This design was run with modified .lib files in place of the original ASAP7 PDK's. Gate delays, capacitances and power were changed (see the excerpt below), so these are not the results of the original ASAP7. The PDK's .lef, .gds and wire RC files are unchanged.

===== src/rtl/dmem_access_stage.sv =====
// Memory-access stage controller: M-stage request -> valid/ready data-cache handshake, with pipeline stall.
// Optional 1-entry posted-write buffer enabled by defining DMEM_POST_WRITE_EN.
module dmem_access_stage #(
   parameter int unsigned WAIT_MAX = 255,
   parameter logic [31:0] BAD_DATA = 32'hDEADBEEF
) (
   input  logic        clk,
   input  logic        reset,
   input  logic        MemReqM,
   input  logic        MemWriteM,
   input  logic [31:0] ALUOutM,
   input  logic [31:0] WriteDataM,
   input  logic [3:0]  MaskM,
   output logic        StallM,
   output logic [31:0] ReadDataM,
   output logic        dc_req_valid,
   input  logic        dc_req_ready,
   output logic        dc_req_we,
   output logic [31:0] dc_req_addr,
   output logic [31:0] dc_req_wdata,
   output logic [3:0]  dc_req_mask,
   input  logic        dc_resp_valid,
   input  logic [31:0] dc_resp_data,
   output logic        mem_err
);

   localparam logic [1:0] S_IDLE = 2'd0;
   localparam logic [1:0] S_REQ  = 2'd1;
   localparam logic [1:0] S_WAIT = 2'd2;
   localparam logic [1:0] S_DONE = 2'd3;

   localparam int unsigned      WW    = (WAIT_MAX < 1) ? 1 : $clog2(WAIT_MAX + 1);
   localparam logic [WW-1:0]    W_MAX = WW'(WAIT_MAX);

   logic [1:0]    r_state;
   logic [WW-1:0] r_wdog;
   logic          r_we;
   logic [31:0]   r_addr;
   logic [31:0]   r_wdata;
   logic [3:0]    r_mask;
   logic [31:0]   r_rdata;
   logic          r_err;
   logic          r_posted;

   logic          w_start;
   logic          w_busy;
   logic [WW-1:0] w_wdog_nxt;
   logic          w_wdog_hit;
   logic [1:0]    w_wr_next;

   assign w_start    = MemReqM && !(MemWriteM && (MaskM == 4'b0000));
   assign w_busy     = (r_state == S_REQ) || (r_state == S_WAIT);
   assign w_wdog_nxt = (r_wdog == W_MAX) ? W_MAX : r_wdog + 1'b1;
   assign w_wdog_hit = w_busy && (w_wdog_nxt == W_MAX);

`ifdef DMEM_POST_WRITE_EN
   // A posted store has already retired, so its drain skips DONE.
   assign w_wr_next = r_posted ? S_IDLE : S_DONE;

   always_comb begin
      StallM = 1'b0;
      case (r_state)
         S_IDLE:         StallM = w_start && !MemWriteM;
         S_REQ, S_WAIT:  StallM = r_posted ? w_start : 1'b1;
         default:        StallM = 1'b0;
      endcase
   end
`else
   assign w_wr_next = S_DONE;

   always_comb begin
      StallM = 1'b0;
      case (r_state)
         S_IDLE:         StallM = w_start;
         S_REQ, S_WAIT:  StallM = 1'b1;
         default:        StallM = 1'b0;
      endcase
   end
`endif

   always_ff @(posedge clk) begin
      if (!reset) begin
         r_state  <= S_IDLE;
         r_wdog   <= '0;
         r_we     <= 1'b0;
         r_addr   <= '0;
         r_wdata  <= '0;
         r_mask   <= '0;
         r_rdata  <= '0;
         r_err    <= 1'b0;
         r_posted <= 1'b0;
      end else begin
         case (r_state)
            S_IDLE: begin
               r_wdog <= '0;
               if (w_start) begin
                  r_addr  <= ALUOutM & 32'hFFFF_FFFC;
                  r_we    <= MemWriteM;
                  r_wdata <= WriteDataM;
                  r_mask  <= MemWriteM ? MaskM : 4'b1111;
                  r_state <= S_REQ;
`ifdef DMEM_POST_WRITE_EN
                  r_posted <= MemWriteM;
`endif
               end
            end
            S_REQ: begin
               r_wdog <= w_wdog_nxt;
               if (dc_req_ready) begin
                  r_state  <= r_we ? w_wr_next : S_WAIT;
                  r_posted <= 1'b0;
               end else if (w_wdog_hit) begin
                  r_err    <= 1'b1;
                  if (!r_we) r_rdata <= BAD_DATA;
                  r_state  <= r_we ? w_wr_next : S_DONE;
                  r_posted <= 1'b0;
               end
            end
            S_WAIT: begin
               r_wdog <= w_wdog_nxt;
               if (dc_resp_valid) begin
                  r_rdata <= dc_resp_data;
                  r_state <= S_DONE;
               end else if (w_wdog_hit) begin
                  r_err   <= 1'b1;
                  r_rdata <= BAD_DATA;
                  r_state <= S_DONE;
               end
            end
            default: r_state <= S_IDLE;
         endcase
      end
   end

   assign dc_req_valid = (r_state == S_REQ);
   assign dc_req_we    = r_we;
   assign dc_req_addr  = r_addr;
   assign dc_req_wdata = r_wdata;
   assign dc_req_mask  = r_mask;
   assign ReadDataM    = r_rdata;
   assign mem_err      = r_err;

endmodule


===== config.mk =====
export PLATFORM = asap7
export DESIGN_NAME = dmem_access_stage
export DESIGN_NICKNAME = d
export VERILOG_FILES = /design/src/rtl/dmem_access_stage.sv
export SDC_FILE = /design/constraint.sdc
export NUM_CORES = 1
export LEC_CHECK = 0
export BUFFER_PORTS_ARGS = -buffer_cell BUFx2_ASAP7_75t_R
export CAP_MARGIN = 40
export CORE_ASPECT_RATIO = 0.6
export CORE_UTILIZATION = 51
export CORNER = TC
export CTS_BUF_LIST = BUFx4_ASAP7_75t_R BUFx8_ASAP7_75t_R
export DETAILED_ROUTE_END_ITERATION = 10
export PLACE_DENSITY_LB_ADDON = 0.15
export REMOVE_ABC_BUFFERS = 1
export SYNTH_ARGS = -nofsm -noshare
export SYNTH_HDL_FRONTEND = slang
export SYNTH_SLANG_ARGS = --single-unit
export TC_NLDM_LIB_FILES = /design/modified/asap7sc7p5t_AO_RVT_TT_nldm_211120.lib /design/modified/asap7sc7p5t_INVBUF_RVT_TT_nldm_220122.lib /design/modified/asap7sc7p5t_OA_RVT_TT_nldm_211120.lib /design/modified/asap7sc7p5t_SIMPLE_RVT_TT_nldm_211120.lib /design/modified/asap7sc7p5t_SEQ_RVT_TT_nldm_220123.lib

===== constraint.sdc =====
# times in ps, capacitances in fF
create_clock -name clk -period 485 [get_ports clk]
set_input_delay 97 -clock clk [delete_from_list [all_inputs] [get_ports clk]]
set_output_delay 97 -clock clk [all_outputs]
set_load 2 [all_outputs]

===== asap7_excerpts/config.mk =====
# Excerpt of asap7/config.mk
# The design's config.mk overrides what is set with ?=.
export DONT_USE_CELLS          = *x1p*_ASAP7* *xp*_ASAP7*
export DONT_USE_CELLS          += SDF* ICG*
export IO_PLACER_H             ?= M4
export IO_PLACER_V             ?= M5
export MIN_ROUTING_LAYER       ?= M2
export MIN_CLK_ROUTING_LAYER   ?= M4
export MAX_ROUTING_LAYER       ?= M7

===== asap7_excerpts/tech.lef =====
# Excerpt of asap7/lef/asap7_tech_1x_201209.lef
LAYER M2
  TYPE ROUTING ;
  DIRECTION HORIZONTAL ;
  WIDTH 0.018 ;
  PITCH 0.045 0.036 ;
END M2
LAYER M3
  TYPE ROUTING ;
  DIRECTION VERTICAL ;
  PITCH 0.036 ;
  WIDTH 0.018 ;
END M3
LAYER M4
  TYPE ROUTING ;
  DIRECTION HORIZONTAL ;
  PITCH 0.048 ;
  WIDTH 0.024 ;
END M4
LAYER M5
  TYPE ROUTING ;
  DIRECTION VERTICAL ;
  PITCH 0.048 ;
  WIDTH 0.024 ;
END M5
LAYER M6
  TYPE ROUTING ;
  DIRECTION HORIZONTAL ;
  PITCH 0.064 ;
  WIDTH 0.032 ;
END M6
LAYER M7
  TYPE ROUTING ;
  DIRECTION VERTICAL ;
  PITCH 0.064 ;
  WIDTH 0.032 ;
  TYPE ROUTING ;
  DIRECTION VERTICAL ;
END M7
# Excerpt of asap7/lef/asap7sc7p5t_28_R_1x_220121a.lef
SITE asap7sc7p5t
  CLASS CORE ;
  SIZE 0.054 BY 0.270 ;
END asap7sc7p5t

===== asap7_excerpts/setRC.tcl =====
# Excerpt of asap7/setRC.tcl
# Resistance in kohm and capacitance in fF, per um of wire. Final timing uses extracted values instead.
set_layer_rc -layer M2 -resistance 4.62311E-02 -capacitance 1.84542E-01
set_layer_rc -layer M3 -resistance 3.63251E-02 -capacitance 1.53955E-01
set_layer_rc -layer M4 -resistance 2.03083E-02 -capacitance 1.89434E-01
set_layer_rc -layer M5 -resistance 1.93005E-02 -capacitance 1.71593E-01
set_layer_rc -layer M6 -resistance 1.18619E-02 -capacitance 1.76146E-01
set_layer_rc -layer M7 -resistance 1.25311E-02 -capacitance 1.47030E-01
set_wire_rc -signal -resistance 3.23151E-02 -capacitance 1.73323E-01
set_wire_rc -clock -resistance 5.13971E-02 -capacitance 1.44549E-01

===== asap7_excerpts/modified/cells.lib =====
/* modified .lib: these are not the original PDK's values */
/* Excerpt of the modified library that the flow read. It holds, for a selection of cell families,
   the type with the most total area after synthesis of run 1. Some cells of the worst setup path
   after layout of run 1 are included. Some of that path's arcs have their delay table, with only
   the index points near the path's slews and loads. Where several tables fit an arc's edges, the
   slowest sets its delay; tables that set no delay on this path are left out. The other tables are
   samples, cut to their first index points. Units and nominal conditions, the same in each file,
   are given once. Everything else is left out. */
/* /design/modified/asap7sc7p5t_AO_RVT_TT_nldm_211120.lib (modified) */
library (asap7sc7p5t_AO_RVT_TT_nldm_211120) {
  delay_model : table_lookup;
  capacitive_load_unit (1,ff);
  leakage_power_unit : "1pW";
  time_unit : "1ps";
  voltage_unit : "1V";
  nom_voltage : 0.7;
  lu_table_template (delay_template_7x7_x1) {
    variable_1 : input_net_transition;
    variable_2 : total_output_net_capacitance;
  }
  cell (AO21x1_ASAP7_75t_R) {
    area : 0.08748;
    leakage_power () {
      value : 69.1598;
    }
    pin (Y) {
      direction : output;
      function : "(A1 * A2) + (B)";
      timing () {
        related_pin : "B";
        timing_sense : positive_unate;
        timing_type : combinational;
        when : "(!A1 * A2)";
        cell_rise (delay_template_7x7_x1) {
          index_1 ("10, 20, 40");
          index_2 ("0.72, 1.44");
          values ( \
            "15.6697, 18.7914", \
            "18.6678, 21.7989", \
            "22.8559, 26.0367" \
          );
        }
      }
    }
    pin (A1) {
      direction : input;
      capacitance : 0.533784;
    }
    pin (A2) {
      direction : input;
      capacitance : 0.547219;
    }
    pin (B) {
      direction : input;
      capacitance : 0.547908;
    }
  }
}
/* /design/modified/asap7sc7p5t_INVBUF_RVT_TT_nldm_220122.lib (modified) */
library (asap7sc7p5t_INVBUF_RVT_TT_nldm_211120) {
  lu_table_template (delay_template_7x7_x1) {
    variable_1 : input_net_transition;
    variable_2 : total_output_net_capacitance;
  }
  cell (BUFx2_ASAP7_75t_R) {
    area : 0.0729;
    leakage_power () {
      value : 58.6632;
    }
    pin (Y) {
      direction : output;
      function : "A";
      timing () {
        related_pin : "A";
        timing_sense : positive_unate;
        timing_type : combinational;
        cell_rise (delay_template_7x7_x1) {
          index_1 ("5, 10, 20");
          index_2 ("1.44, 2.88");
          values ( \
            "26.2228, 31.3569", \
            "28.9754, 34.0016", \
            "33.9778, 39.038" \
          );
        }
      }
    }
    pin (A) {
      direction : input;
      capacitance : 0.646478;
    }
  }
  cell (INVx1_ASAP7_75t_R) {
    area : 0.04374;
    leakage_power () {
      value : 23.0215;
    }
    pin (Y) {
      direction : output;
      function : "!A";
      timing () {
        related_pin : "A";
        timing_sense : negative_unate;
        timing_type : combinational;
        cell_rise (delay_template_7x7_x1) {
          index_1 ("5, 10");
          index_2 ("0.72, 1.44, 2.88");
          values ( \
            "8.42672, 12.0063, 19.0021", \
            "10.6132, 14.1714, 21.1217" \
          );
        }
      }
    }
    pin (A) {
      direction : input;
      capacitance : 0.818305;
    }
  }
}
/* /design/modified/asap7sc7p5t_OA_RVT_TT_nldm_211120.lib (modified) */
library (asap7sc7p5t_OA_RVT_TT_nldm_211120) {
  lu_table_template (delay_template_7x7_x1) {
    variable_1 : input_net_transition;
    variable_2 : total_output_net_capacitance;
  }
  power_lut_template (power_template_7x7_x1) {
    variable_1 : input_transition_time;
    variable_2 : total_output_net_capacitance;
  }
  cell (OA211x2_ASAP7_75t_R) {
    area : 0.11664;
    leakage_power () {
      value : 69.7162;
    }
    pin (Y) {
      direction : output;
      function : "(A1 * B * C) + (A2 * B * C)";
      timing () {
        related_pin : "A1";
        timing_sense : positive_unate;
        timing_type : combinational;
        cell_rise (delay_template_7x7_x1) {
          index_1 ("5, 10");
          index_2 ("1.44, 2.88");
          values ( \
            "38.8133, 44.9903", \
            "40.8922, 47.0768" \
          );
        }
      }
      internal_power () {
        related_pin : "C";
        when : "(!A1 * A2 * B)";
        rise_power (power_template_7x7_x1) {
          index_1 ("5, 10");
          index_2 ("1.44, 2.88, 5.76");
          values ( \
            "0.202521, 0.209173, 0.217672", \
            "0.200399, 0.207201, 0.216285" \
          );
        }
      }
    }
    pin (A1) {
      direction : input;
      capacitance : 0.571068;
    }
    pin (A2) {
      direction : input;
      capacitance : 0.604782;
    }
    pin (B) {
      direction : input;
      capacitance : 0.46076;
    }
    pin (C) {
      direction : input;
      capacitance : 0.473211;
    }
  }
}
/* /design/modified/asap7sc7p5t_SIMPLE_RVT_TT_nldm_211120.lib (modified) */
library (asap7sc7p5t_SIMPLE_RVT_TT_nldm_211120) {
  lu_table_template (delay_template_7x7_x1) {
    variable_1 : input_net_transition;
    variable_2 : total_output_net_capacitance;
  }
  power_lut_template (power_template_7x7_x1) {
    variable_1 : input_transition_time;
    variable_2 : total_output_net_capacitance;
  }
  cell (AND2x2_ASAP7_75t_R) {
    area : 0.08748;
    leakage_power () {
      value : 124.322;
    }
    pin (Y) {
      direction : output;
      function : "(A * B)";
      timing () {
        related_pin : "B";
        timing_sense : positive_unate;
        timing_type : combinational;
        cell_rise (delay_template_7x7_x1) {
          index_1 ("40, 80");
          index_2 ("2.88, 5.76");
          values ( \
            "40.7364, 48.6246", \
            "49.1431, 57.0917" \
          );
        }
      }
    }
    pin (A) {
      direction : input;
      capacitance : 0.550992;
    }
    pin (B) {
      direction : input;
      capacitance : 0.600007;
    }
  }
  cell (NAND2x1_ASAP7_75t_R) {
    area : 0.08748;
    leakage_power () {
      value : 38.3189;
    }
    pin (Y) {
      direction : output;
      function : "(!A) + (!B)";
      timing () {
        related_pin : "B";
        timing_sense : negative_unate;
        timing_type : combinational;
        cell_rise (delay_template_7x7_x1) {
          index_1 ("40, 80");
          index_2 ("1.44, 2.88, 5.76");
          values ( \
            "31.067, 41.243, 57.7064", \
            "42.3612, 56.1467, 77.1178" \
          );
        }
      }
      internal_power () {
        related_pin : "B";
        rise_power (power_template_7x7_x1) {
          index_1 ("5, 10");
          index_2 ("0.72, 1.44, 2.88");
          values ( \
            "0.222979, 0.231849, 0.239033", \
            "0.214207, 0.221157, 0.229195" \
          );
        }
      }
    }
    pin (A) {
      direction : input;
      capacitance : 1.36645;
    }
    pin (B) {
      direction : input;
      capacitance : 1.36666;
    }
  }
  cell (NOR2x1_ASAP7_75t_R) {
    area : 0.08748;
    leakage_power () {
      value : 62.3677;
    }
    pin (Y) {
      direction : output;
      function : "(!A * !B)";
      timing () {
        related_pin : "A";
        timing_sense : negative_unate;
        timing_type : combinational;
        cell_rise (delay_template_7x7_x1) {
          index_1 ("5, 10");
          index_2 ("0.72, 1.44");
          values ( \
            "7.97669, 10.388", \
            "9.26898, 11.6994" \
          );
        }
      }
    }
    pin (A) {
      direction : input;
      capacitance : 1.06144;
    }
    pin (B) {
      direction : input;
      capacitance : 1.07821;
    }
  }
  cell (OR3x1_ASAP7_75t_R) {
    area : 0.08748;
    leakage_power () {
      value : 79.0292;
    }
    pin (Y) {
      direction : output;
      function : "(A) + (B) + (C)";
      timing () {
        related_pin : "A";
        timing_sense : positive_unate;
        timing_type : combinational;
        cell_rise (delay_template_7x7_x1) {
          index_1 ("5, 10");
          index_2 ("0.72, 1.44, 2.88");
          values ( \
            "15.9656, 19.638, 26.6168", \
            "17.9765, 21.6419, 28.6318" \
          );
        }
      }
    }
    pin (A) {
      direction : input;
      capacitance : 0.834028;
    }
    pin (B) {
      direction : input;
      capacitance : 0.779817;
    }
    pin (C) {
      direction : input;
      capacitance : 0.780221;
    }
  }
  cell (TIELOx1_ASAP7_75t_R) {
    area : 0.04374;
    leakage_power () {
      value : 0.844351;
    }
    pin (L) {
      direction : output;
      function : "0";
    }
  }
  cell (XNOR2x2_ASAP7_75t_R) {
    area : 0.16038;
    leakage_power () {
      value : 125.365;
    }
    pin (Y) {
      direction : output;
      function : "(A * B) + (!A * !B)";
      timing () {
        related_pin : "A";
        timing_sense : positive_unate;
        timing_type : combinational;
        when : "B";
        cell_rise (delay_template_7x7_x1) {
          index_1 ("5, 10, 20");
          index_2 ("1.44, 2.88, 5.76");
          values ( \
            "23.2379, 27.1596, 33.8944", \
            "24.4631, 28.3843, 35.1205", \
            "26.8487, 30.757, 37.4681" \
          );
        }
      }
    }
    pin (A) {
      direction : input;
      capacitance : 1.14773;
    }
    pin (B) {
      direction : input;
      capacitance : 1.10961;
    }
  }
}
/* /design/modified/asap7sc7p5t_SEQ_RVT_TT_nldm_220123.lib (modified) */
library (asap7sc7p5t_SEQ_RVT_TT_nldm_220123) {
  lu_table_template (delay_template_7x7) {
    variable_1 : input_net_transition;
    variable_2 : total_output_net_capacitance;
  }
  power_lut_template (passive_power_template_7x1) {
    variable_1 : input_transition_time;
  }
  cell (DFFHQNx1_ASAP7_75t_R) {
    area : 0.2916;
    leakage_power () {
      value : 135.545;
    }
    pin (QN) {
      direction : output;
      function : "IQN";
    }
    pin (CLK) {
      direction : input;
      capacitance : 0.631399;
      internal_power () {
        when : "(!D * !QN)";
        fall_power (passive_power_template_7x1) {
          index_1 ("5, 10");
          values ( \
            "0.579575, 0.576109" \
          );
        }
      }
    }
    pin (D) {
      direction : input;
      capacitance : 0.743233;
    }
    ff (IQN,IQNN) {
      clocked_on : "CLK";
      next_state : "!D";
    }
  }
  cell (DFFHQNx2_ASAP7_75t_R) {
    area : 0.30618;
    pin (QN) {
      direction : output;
      function : "IQN";
      timing () {
        related_pin : "CLK";
        timing_sense : non_unate;
        timing_type : rising_edge;
        cell_fall (delay_template_7x7) {
          index_1 ("40, 80");
          index_2 ("11.52, 23.04");
          values ( \
            "85.2193, 104.609", \
            "92.1017, 111.54" \
          );
        }
      }
    }
    pin (CLK) {
      direction : input;
      capacitance : 0.631562;
    }
    pin (D) {
      direction : input;
      capacitance : 0.743509;
    }
    ff (IQN,IQNN) {
      clocked_on : "CLK";
      next_state : "!D";
    }
  }
}

# results with the modified .lib
The excerpt's cells in the synthesized netlist of run 1
Instances and area: DFFHQNx1 (number 110, area of all instances 32.076 um^2); OA211x2 (number 65, area of all instances 7.582 um^2); NAND2x1 (number 72, area of all instances 6.299 um^2); INVx1 (number 107, area of all instances 4.680 um^2); BUFx2 (number 19, area of all instances 1.385 um^2); AND2x2 (number 14, area of all instances 1.225 um^2); NOR2x1 (number 14, area of all instances 1.225 um^2); AO21x1 (number 9, area of all instances 0.787 um^2); OR3x1 (number 8, area of all instances 0.700 um^2); XNOR2x2 (number 1, area of all instances 0.160 um^2); TIELOx1 (number 1, area of all instances 0.044 um^2); types not in the excerpt (14) (number 106, area of all instances 10.833 um^2); all cells (number 526, area of all instances 66.995 um^2).

Cell delays on the worst setup path of the routed design of run 1
Loads are pin plus wire capacitance. Wire resistance can move a delay away from a plain table lookup.

Kind: reg-to-output. Launch clock arrival: 115.9 ps.

Arcs: DFFHQNx2 (pins CLK -> QN, transitions rise -> fall, wire delay to the input 0.0 ps, input transition 58.9 ps, load 13.00 fF, arc delay 90.3 ps, output arrival 206.2 ps); NAND2x1 (pins B -> Y, transitions fall -> rise, wire delay to the input 2.0 ps, input transition 58.9 ps, load 2.08 fF, arc delay 41.6 ps, output arrival 249.8 ps); AND2x2 (pins B -> Y, transitions rise -> rise, wire delay to the input 0.1 ps, input transition 52.0 ps, load 4.76 fF, arc delay 48.2 ps, output arrival 298.2 ps); AO21x1 (pins B -> Y, transitions rise -> rise, wire delay to the input 0.5 ps, input transition 34.2 ps, load 0.96 fF, arc delay 22.7 ps, output arrival 321.3 ps); BUFx2 (pins A -> Y, transitions rise -> rise, wire delay to the input 0.1 ps, input transition 14.1 ps, load 2.17 fF, arc delay 33.5 ps, output arrival 354.9 ps).

Data arrival time: 355.1 ps. Data required time: 388.0 ps. Setup slack: 32.9 ps.

# results with the modified .lib
==> impl_results.rst, run 1 <==
.. list-table::
   :header-rows: 1

   * - Metric
     - Value
   * - Outcome
     - completed
   * - Wire length of the first global-routing pass
     - 2300 um
   * - Initial core utilization
     - around 53%
   * - Num CTS Buffers
     - 9
   * - Final core area utilization
     - roughly two thirds
   * - Crit path cell chain
     - NAND2x1 > AND2x2 > AO21x1 > BUFx2
   * - Combined area of all synthesized cells
     - approximately 67 um^2
   * - Number of failing hold endpoints at the final stage
     - 0
   * - Count of distinct cell types in the synthesized netlist
     - 25
   * - DRC viols
     - 0
   * - CP required
     - between 300 and 400 ps
   * - Worst slew margin
     - between 60 and 70%
   * - Max stage delay cell, worst path
     - DFFHQNx2_ASAP7_75t_R
   * - Highest achievable clock rate
     - roughly 2.2 GHz
   * - Number of DRC markers in iteration 0
     - between 100 and 150
   * - Count of TritonRoute iterations in the first routing pass
     - 3
   * - Master cell of the clock root buffer
     - BUFx4_ASAP7_75t_R
   * - DIE HEIGHT
     - 10.9 um
   * - Final Routed Wirelength
     - 1440 um
   * - Delay contributed by the slowest stage of the critical path
     - 90 ps
   * - Max Slew Vio Count
     - 0
   * - Instance count after placement with tap cells included
     - 772
   * - Min-Delay Path Class
     - in -> reg
   * - Post-synthesis area per instance
     - about 0.13 um^2
   * - Largest fanout on the critical path
     - 10
   * - Area growth from synthesis to final layout
     - 26.3%
   * - Cell family with most CP delay
     - flip-flops
   * - Total grt overflow
     - 0
   * - Total of fill cells in the finished design
     - 694
   * - Tcrit/Tclk final
     - 93.2%
   * - CTS tree
     - done
   * - Non-filler instance count after layout
     - approximately 800
   * - Number of H-tree branching levels
     - 3
   * - Vias in the first global route
     - ~4.8k
   * - Post-route design area
     - roughly 85 um^2
   * - Inserted Diodes
     - 0
   * - Sequential fraction of the synthesis area
     - 47.9%
   * - Critical path data arrival time
     - roughly 360 ps
   * - Clock latency of the later-clocked register in the worst-skew pair
     - ~120 ps
   * - Element type at the critical path end
     - output port
   * - Number of nets at the end of the flow
     - just over 800
   * - Final hold slack
     - 30.6 ps
   * - P per Cell Area
     - roughly 7400 mW/mm^2
   * - Post-route antenna net violation count
     - 0
   * - Cells after Synth
     - 526
   * - Clock-pin slew on the worst setup and hold paths
     - 59 ps
   * - I/O pin cnt
     - 210
   * - Number of standard-cell rows in the floorplan
     - 32
   * - Area of the core
     - 127 um^2
   * - Buffering stage count on the worst path with inverters included
     - 1
   * - Weighted congestion at the end of routability-driven global placement
     - around 0.54
   * - Wire length per cell
     - 1.83 um
   * - Share of flip-flops with an asynchronous set or reset after synthesis
     - 0%
   * - Synthesis Warnings
     - 1
   * - Vias per cell
     - 6.46
   * - Layout Skew
     - 10.4 ps
   * - Chip Width
     - 16.8 um
   * - Pre-CTS setup slack
     - roughly 28 ps
   * - Main synth FF type
     - DFFHQNx1_ASAP7_75t_R
   * - Detailed placement HPWL
     - between 1000 and 1500 um
   * - Maximum number of pins on one net before global-route repair
     - 57
   * - Number of sinks handled by clock tree synthesis
     - between 100 and 150
   * - Synth Register Bits
     - between 100 and 150
   * - Transition time at the pin with the least slew margin
     - about 120 ps
   * - Setup repair bufs after CTS
     - 0
   * - Period minus WS final
     - ~450 ps
   * - Leak Pwr
     - between 30 and 40 nW
   * - Max-Cap Viols
     - 0
   * - Number of setup violations in the final report
     - 0
   * - RSZ-0062 raised after global routing
     - false
   * - Port Buffers
     - between 200 and 250
   * - GRT Util Overall
     - about a tenth
   * - Total cell area at the placement stage
     - just over 80 um^2
   * - Share of cells above drive strength 1
     - between 50% and 60%
   * - Worst VDD drop
     - 2.53 mV
   * - CTS Buffer Depth
     - 2
   * - Via count of the routed design
     - about 5k
   * - Startpoint Class
     - flip-flop
   * - Final critical-path setup slack
     - 32.9 ps
   * - Kind of critical path
     - reg -> out
   * - Die ar.
     - 183 um^2
-- cells in the final DEF, fill, tap and decap left out, types with 3 or more instances in the layout --
cell | Yosys | final
BUFx3_ASAP7_75t_R | 15 | 6
BUFx2_ASAP7_75t_R | 19 | 204
OA211x2_ASAP7_75t_R | 65 | 65
BUFx4_ASAP7_75t_R | 0 | 10
NAND2x1_ASAP7_75t_R | 72 | 72
OAI21x1_ASAP7_75t_R | 4 | 4
OA21x2_ASAP7_75t_R | 63 | 63
AND2x2_ASAP7_75t_R | 14 | 14
OR4x1_ASAP7_75t_R | 3 | 3
OR2x2_ASAP7_75t_R | 3 | 3
DFFHQNx1_ASAP7_75t_R | 110 | 109
NOR2x1_ASAP7_75t_R | 14 | 14
OR3x1_ASAP7_75t_R | 8 | 8
BUFx6f_ASAP7_75t_R | 0 | 5
INVx1_ASAP7_75t_R | 107 | 107
AO21x1_ASAP7_75t_R | 9 | 9
AND3x1_ASAP7_75t_R | 8 | 8
-- Yosys cell counts, types with 3 or more instances --
master                instances  area (um^2)
OR3x1_ASAP7_75t_R             8        0.700
OR2x2_ASAP7_75t_R             3        0.262
AND2x2_ASAP7_75t_R           14         1.22
NOR2x1_ASAP7_75t_R           14         1.22
DFFHQNx1_ASAP7_75t_R        110         32.1
OA21x2_ASAP7_75t_R           63         6.43
BUFx2_ASAP7_75t_R            19         1.39
INVx1_ASAP7_75t_R           107         4.68
OA211x2_ASAP7_75t_R          65         7.58
OAI21x1_ASAP7_75t_R           4        0.467
BUFx3_ASAP7_75t_R            15         1.31
OR4x1_ASAP7_75t_R             3        0.306
AO21x1_ASAP7_75t_R            9        0.787
NAND2x1_ASAP7_75t_R          72         6.30
AND3x1_ASAP7_75t_R            8        0.700
-- cell families after synthesis --
kind of cell	share of synthesized area [%]
simple gates	17.1
flops	47.9
compound gates	23.5
buf+inv	11.2
xor+xnor	0.239
other cells	0.0653
-- stage by stage --
stage	setup TNS [ps]	total power [mW]
after floorplan	-18500	0.426
after global placement	0	0.466
after detailed placement	0	0.467
after CTS	0	0.629
after global routing	0	0.644
final	0	0.627
-- what timing repair did --
item                       4_1_cts  5_1_grt
hold buffers                     0        0
resized for setup                0        1
setup endpoints to repair        0        1
-- registers in the layout (all words and copies together) (netlist names) --
name	flops
dc_req_mask	4
dc_req_we	1
dc_req_wdata	32
r_wdog	8
mem_err	1
ReadDataM	32
r_state	2
dc_req_addr	30
-- power by group --
group	leakage (nW)	switching (mW)	internal [mW]
Combinational	24.1	0.0679	0.0721
Sequential	14.5	0.0193	0.296
Clock	0.902	0.117	0.0547
Total	39.6	0.204	0.423
-- layer usage --
| layer | track usage [%] | wire length [um] | up-vias |
|---|---|---|---|
| M1 | - | - | 2066 |
| M2 | 22.6 | 589 | 2536 |
| M3 | 15.4 | 568 | 370 |
| M4 | 5.49 | 196 | 121 |
| M5 | 3.71 | 87 | 0 |
| M6 | 0 | 0 | 0 |
| M7 | 0 | 0 | - |
-- path summary, 6_finish.rpt --
path	startpoint	to	slack [ps]	depth (start not counted)
setup / recovery	r_state[0]	StallM	33	4
hold / removal	ALUOutM[18]	dc_req_addr[18]	31	2
setup reg to reg	r_state[1]	ReadDataM[1]	78	5
hold reg to reg	r_wdog[7]	r_wdog[6]	58	1
-- cell type report --
type	instances	area [um^2]	area share, %
Timing Repair Buffer	216	16.6	19.6
Tie cell	2	0.0875	0.103
Multi-Input combinational cell	273	27.4	32.4
Sequential cell	110	32.1	37.9
Inverter	107	4.68	5.53
Clock inverter	5	0.729	0.862
Clock buffer	11	1.20	1.41
Tap cell	64	1.87	2.21
Power figures use the tool's default switching activity.
==> run 2: changes to the inputs <==
CORE_MARGIN = 1.2   (was unset)
# results with the modified .lib
==> impl_results.rst, run 2 (synthesis gave the netlist of run 1 again) <==
.. list-table::
   :header-rows: 1

   * - Metric
     - Value
   * - Wire length per cell
     - between 1.5 and 2 um
   * - Outcome
     - completed
   * - Layout Skew
     - about 10 ps
   * - Layer with the highest usage
     - M2
   * - Worst r2r path cells
     - 5
   * - Startpoint Class
     - flip-flop
   * - Post-route antenna net violation count
     - 0
   * - Instance count after placement with tap cells included
     - a little under 800
   * - Commonest cells after routing, fill and taps aside
     - 204 x BUFx2_ASAP7_75t_R, 109 x DFFHQNx1_ASAP7_75t_R, 107 x INVx1_ASAP7_75t_R, 72 x NAND2x1_ASAP7_75t_R, 65 x OA211x2_ASAP7_75t_R
   * - Clock latency of the later-clocked register in the worst-skew pair
     - between 100 and 150 ps
   * - Tcrit/Tclk final
     - between 90% and 100%
   * - Total of fill cells in the finished design
     - approximately 670
   * - GR Layer Usage M2
     - between 20% and 30%
   * - Area of the core
     - around 130 um^2
   * - Die ar.
     - 194 um^2
   * - CP required
     - between 300 and 400 ps
   * - Via count of the routed design
     - around 5.2k
   * - Number of DRC markers in iteration 0
     - 124
   * - Crit path cell chain
     - NAND2x1 > AND2x2 > AO21x1 > BUFx2
   * - Initial core utilization
     - between 50% and 60%
   * - Largest fanout on the critical path
     - 10
   * - Cell Int Power
     - a little over 0.4 mW
   * - Net load switching power
     - 0.205 mW
   * - Port Buffers
     - 205
   * - M3 GRT Util
     - about 15%
   * - Final core area utilization
     - about two thirds
   * - Most common library cell in the layout ignoring fill and taps
     - BUFx2_ASAP7_75t_R
   * - Period minus WS final
     - 452 ps
   * - Max-Cap Viols
     - 0
   * - Final Routed Wirelength
     - between 1000 and 1500 um
   * - Sw Share
     - 33.1%
   * - Detailed placement HPWL
     - 1150 um
   * - Relative contribution of sequential cells to total power
     - approximately half
   * - Count of TritonRoute iterations in the first routing pass
     - 3
   * - Vias in the first global route
     - 4865
   * - Max stage delay cell, worst path
     - DFFHQNx2_ASAP7_75t_R
   * - Hold Path Cell Cnt
     - 2
   * - DIE HEIGHT
     - roughly 11 um
   * - DRC viols
     - 0
   * - Number of sinks handled by clock tree synthesis
     - between 100 and 150
   * - Maximum number of pins on one net before global-route repair
     - 42
   * - Number of H-tree branching levels
     - 3
   * - Element type at the critical path end
     - output port
   * - Share of cells above drive strength 1
     - a little over half
   * - Setup repair bufs after CTS
     - 0
   * - Cell family with most CP delay
     - simple AND/OR/NAND/NOR gates
   * - Clock-pin slew on the worst setup and hold paths
     - between 60 and 70 ps
   * - Total grt overflow
     - 0
   * - CTS tree
     - done
   * - GRT Util Overall
     - under 10%
   * - Chip Width
     - 17.2 um
   * - Delay contributed by the slowest stage of the critical path
     - around 90 ps
   * - I/O pin cnt
     - 210
   * - Critical path data arrival time
     - roughly 360 ps
   * - Number of standard-cell rows in the floorplan
     - 32
   * - Buffering stage count on the worst path with inverters included
     - 1
   * - Highest achievable clock rate
     - 2.21 GHz
   * - Worst slew margin
     - 49.4%
   * - Num CTS Buffers
     - 9
   * - Routing usage on M4
     - 5.02%
   * - Non-filler instance count after layout
     - 788
   * - Number of nets at the end of the flow
     - roughly 830
   * - Area growth from synthesis to final layout
     - 26.4%
   * - Portion of total power attributed to combinational logic
     - 22.8%
   * - Wire length of the first global-routing pass
     - between 2000 and 2500 um
   * - Number of failing hold endpoints at the final stage
     - 0
   * - Master cell of the clock root buffer
     - BUFx4_ASAP7_75t_R
   * - Min-Delay Path Class
     - in -> reg
   * - Worst VDD drop
     - roughly 2.2 mV
   * - P per Cell Area
     - roughly 7300 mW/mm^2
   * - Vias per cell
     - 6.55
   * - Kind of critical path
     - reg -> out
   * - CTS Buffer Depth
     - 2
   * - Number of setup violations in the final report
     - 0
   * - RSZ-0062 raised after global routing
     - false
   * - Transition time at the pin with the least slew margin
     - between 150 and 200 ps
   * - Clock power share
     - 26.1%
   * - Inserted Diodes
     - 0
   * - Leak Pwr
     - between 30 and 40 nW
   * - Stages on worst setup path
     - 4
   * - Max Slew Vio Count
     - 0
   * - Weighted congestion at the end of routability-driven global placement
     - around 0.55
-- run 2: cell types whose count changed in the layout (fill, tap and decap cells not counted) --
cell / change
BUFx6f_ASAP7_75t_R: +2
INVx4_ASAP7_75t_R: -2
BUFx4_ASAP7_75t_R: -1
BUFx8_ASAP7_75t_R: -1
INVx5_ASAP7_75t_R: +1
INVx6_ASAP7_75t_R: +1
-- run 2: cell type report --
type                            instances  area, um^2  area share (%)
Sequential cell                       110        32.1            37.9
Multi-Input combinational cell        273        27.4            32.3
Timing Repair Buffer                  218        16.9            19.9
Inverter                              107        4.68            5.53
Tap cell                               64        1.87            2.20
Clock buffer                            9       0.919            1.09
Clock inverter                          5       0.773           0.913
Tie cell                                2      0.0875           0.103
-- run 2: per-stage QoR --
stage	hold slack [ps]	TNS, ps	total power [mW]	instance area [um^2]	setup slack (ps)
floorplan	56.8	-18500	0.426	64.2	-278
global route	21.7	0	0.635	84.7	16.5
global placement	58.6	0	0.468	82.9	20.2
finish	28.8	0	0.618	84.7	33.0
CTS	26.5	0	0.621	84.6	11.9
detailed placement	59.6	0	0.469	82.9	16.4
-- run 2: power groups by stage --
| stage | Sequential [mW] | Combinational (mW) | Clock, mW |
|---|---|---|---|
| global route | 0.318 | 0.148 | 0.170 |
| detailed placement | 0.328 | 0.141 | 0 |
| finish | 0.316 | 0.141 | 0.161 |
| CTS | 0.316 | 0.142 | 0.163 |
| floorplan | 0.326 | 0.0995 | 0 |
| global placement | 0.328 | 0.140 | 0 |
-- run 2: final timing paths --
kind / endpoint / slack, ps / startpoint
max reg2reg: ReadDataM[30] / 81 / r_state[1]
min: dc_req_wdata[10] / 29 / WriteDataM[10]
min reg2reg: r_wdog[6] / 59 / r_wdog[7]
max: StallM / 33 / r_state[0]
-- run 2: per-layer routing --
metal	share of wire [%]	wire (um)
M2	42	636
M3	38	569
M4	13	194
M5	6.5	98
M6	0	0
M7	0	0
-- run 2: worst register-to-register path: stages (launching register included) --
cell and delay, ps:
DFFHQNx1_ASAP7_75t_R 85, INVx1_ASAP7_75t_R 46, AND3x1_ASAP7_75t_R 77, OA22x2_ASAP7_75t_R 56, BUFx6f_ASAP7_75t_R 53, OA21x2_ASAP7_75t_R 73
-- run 2: what timing repair did --
action / 4_1_cts / 5_1_grt
setup endpoints to repair: 0 / 2
hold buffers: 0 / 0
gates resized for setup: 0 / 1
==> run 3: changes to the inputs <==
CAP_MARGIN = 10   (was 40)
SKIP_CTS_REPAIR_TIMING = 1   (was unset)
clock period = 484 ps   (was 485 ps; I/O delays follow)
# results with the modified .lib
==> impl_results.rst, run 3 (synthesis gave the netlist of run 1 again) <==
.. list-table::
   :header-rows: 1

   * - Metric
     - Value
   * - Hold wc startpoint
     - WriteDataM[11]
   * - GRT Util Overall
     - about a tenth
   * - Element type at the critical path end
     - output port
   * - I/O pin cnt
     - 210
   * - Number of standard-cell rows in the floorplan
     - 32
   * - Worst slew margin
     - between 50 and 60%
   * - Power Total
     - ~0.63 mW
   * - Outcome
     - completed
   * - P per Cell Area
     - approximately 7400 mW/mm^2
   * - Vias per cell
     - 6.54
   * - RSZ-0062 raised after global routing
     - false
   * - M3 layer wire length in the routed design
     - 600 um
   * - Pre-CTS setup slack
     - 25.9 ps
   * - Hold Path Cell Cnt
     - 2
   * - Aggregate negative setup slack
     - 0 ps
   * - Die ar.
     - roughly 190 um^2
   * - Wire length per cell
     - 1.92 um
   * - Number of DRC markers in iteration 0
     - around 120
   * - Weighted congestion at the end of routability-driven global placement
     - around 0.56
   * - Largest fanout on the critical path
     - 10
   * - Endpoint of the most critical register-to-register path
     - ReadDataM[23]
   * - Most common library cell in the layout ignoring fill and taps
     - BUFx2_ASAP7_75t_R
   * - Instance count after placement with tap cells included
     - around 780
   * - Period minus WS final
     - roughly 450 ps
   * - Layout Skew
     - around 11 ps
   * - Setup slack, reg-to-reg
     - 79 ps
   * - Startpoint Class
     - flip-flop
   * - Number of H-tree branching levels
     - 3
   * - Number of setup violations in the final report
     - 0
   * - Master cell of the clock root buffer
     - BUFx4_ASAP7_75t_R
   * - Area growth from synthesis to final layout
     - 26.7%
   * - Chip Width
     - roughly 17 um
   * - Worst r2r path cells
     - 5
   * - Initial core utilization
     - between 50% and 60%
   * - Number of sinks handled by clock tree synthesis
     - 110
   * - DIE HEIGHT
     - roughly 11 um
   * - Wire length of the first global-routing pass
     - around 2400 um
   * - Tcrit/Tclk final
     - between 90% and 100%
   * - Detailed placement HPWL
     - 1180 um
   * - Inserted Diodes
     - 0
   * - Commonest cells after routing, fill and taps aside
     - 204 x BUFx2_ASAP7_75t_R, 109 x DFFHQNx1_ASAP7_75t_R, 107 x INVx1_ASAP7_75t_R, 72 x NAND2x1_ASAP7_75t_R, 65 x OA211x2_ASAP7_75t_R
   * - Routed wl M4
     - approximately 200 um
   * - Share of cells above drive strength 1
     - approximately 53%
   * - Kind of critical path
     - reg -> out
   * - Max Slew Vio Count
     - 0
   * - Worst VDD drop
     - a little over 2 mV
   * - Number of nets at the end of the flow
     - ~830
   * - Vias in the first global route
     - slightly below 5k
   * - Via count of the routed design
     - about 5.2k
   * - Min-Delay Path Class
     - in -> reg
   * - Non-filler instance count after layout
     - around 800
   * - CTS Buffer Depth
     - 2
   * - Clock latency of the later-clocked register in the worst-skew pair
     - about 120 ps
   * - CTS tree
     - done
   * - Final critical-path setup slack
     - around 31 ps
   * - Area of the core
     - approximately 130 um^2
   * - Count of TritonRoute iterations in the first routing pass
     - 4
   * - M2 WL
     - 622 um
   * - Port Buffers
     - ~210
   * - Hold EP
     - dc_req_wdata[11]
   * - Max-Cap Viols
     - 0
   * - CP required
     - approximately 390 ps
   * - Clock-pin slew on the worst setup and hold paths
     - around 62 ps
   * - Num CTS Buffers
     - 9
   * - Leak Pwr
     - 39.7 nW
   * - Crit Reg-Reg Startpoint
     - r_state[1]
   * - Transition time at the pin with the least slew margin
     - approximately 140 ps
   * - Highest achievable clock rate
     - between 2 and 2.5 GHz
   * - Critical path data arrival time
     - between 300 and 400 ps
   * - Final Routed Wirelength
     - 1520 um
   * - Maximum number of pins on one net before global-route repair
     - between 40 and 50
   * - Total grt overflow
     - 0
   * - Post-route antenna net violation count
     - 0
   * - Number of failing hold endpoints at the final stage
     - 0
   * - DRC viols
     - 0
## run 3: layout make-up
type	count	area [um^2]
Tap cell	64	1.87
Sequential cell	110	32.1
Tie cell	2	0.0875
Timing Repair Buffer	219	16.9
Inverter	107	4.68
Multi-Input combinational cell	273	27.4
Fill cell	683	42.5
Clock inverter	5	0.714
Clock buffer	11	1.20
## run 3: worst max path at each step
stage / slack (ps) / to / startpoint / depth (start not counted)
finish: 31 / StallM / r_state[0] / 4
CTS: 12 / StallM / r_state[0] / 4
detailed placement: 26 / dc_req_addr[24] / MemWriteM / 7
floorplan: -278 / dc_req_addr[10] / MemWriteM / 4
global placement: 32 / dc_req_wdata[1] / MemWriteM / 7
global route: 16 / StallM / r_state[0] / 4
## run 3: worst max-delay path: stages, from the launching register on
cell and delay (ps):
DFFHQNx2_ASAP7_75t_R 90, NAND2x1_ASAP7_75t_R 42, AND2x2_ASAP7_75t_R 49, AO21x1_ASAP7_75t_R 23, BUFx2_ASAP7_75t_R 33
## run 3: power breakdown
part | internal [mW] | switching (mW) | leakage [nW]
sequential | 0.297 | 0.0195 | 14.5
clock | 0.0548 | 0.115 | 0.899
combinational | 0.0730 | 0.0684 | 24.3
total | 0.425 | 0.203 | 39.7
## run 3: through the flow
step                      utilization, %  instance area [um^2]  hold slack (ps)
after detailed placement            65.1                  83.0             60.0
after floorplan                        -                  64.2             56.8
final                               66.7                  84.9             27.8
after global routing                66.7                  84.9             21.7
after global placement              65.1                  83.0             58.7
after CTS                           66.6                  84.9             26.9
## run 3: routing by layer
metal | global-route usage, % | up-vias | share of wire, %
M7 | 0 | - | 0
M6 | 0 | 0 | 0
M5 | 3.38 | 0 | 6.3
M4 | 4.88 | 120 | 13
M3 | 16.0 | 409 | 39
M2 | 22.5 | 2573 | 41
M1 | - | 2072 | -
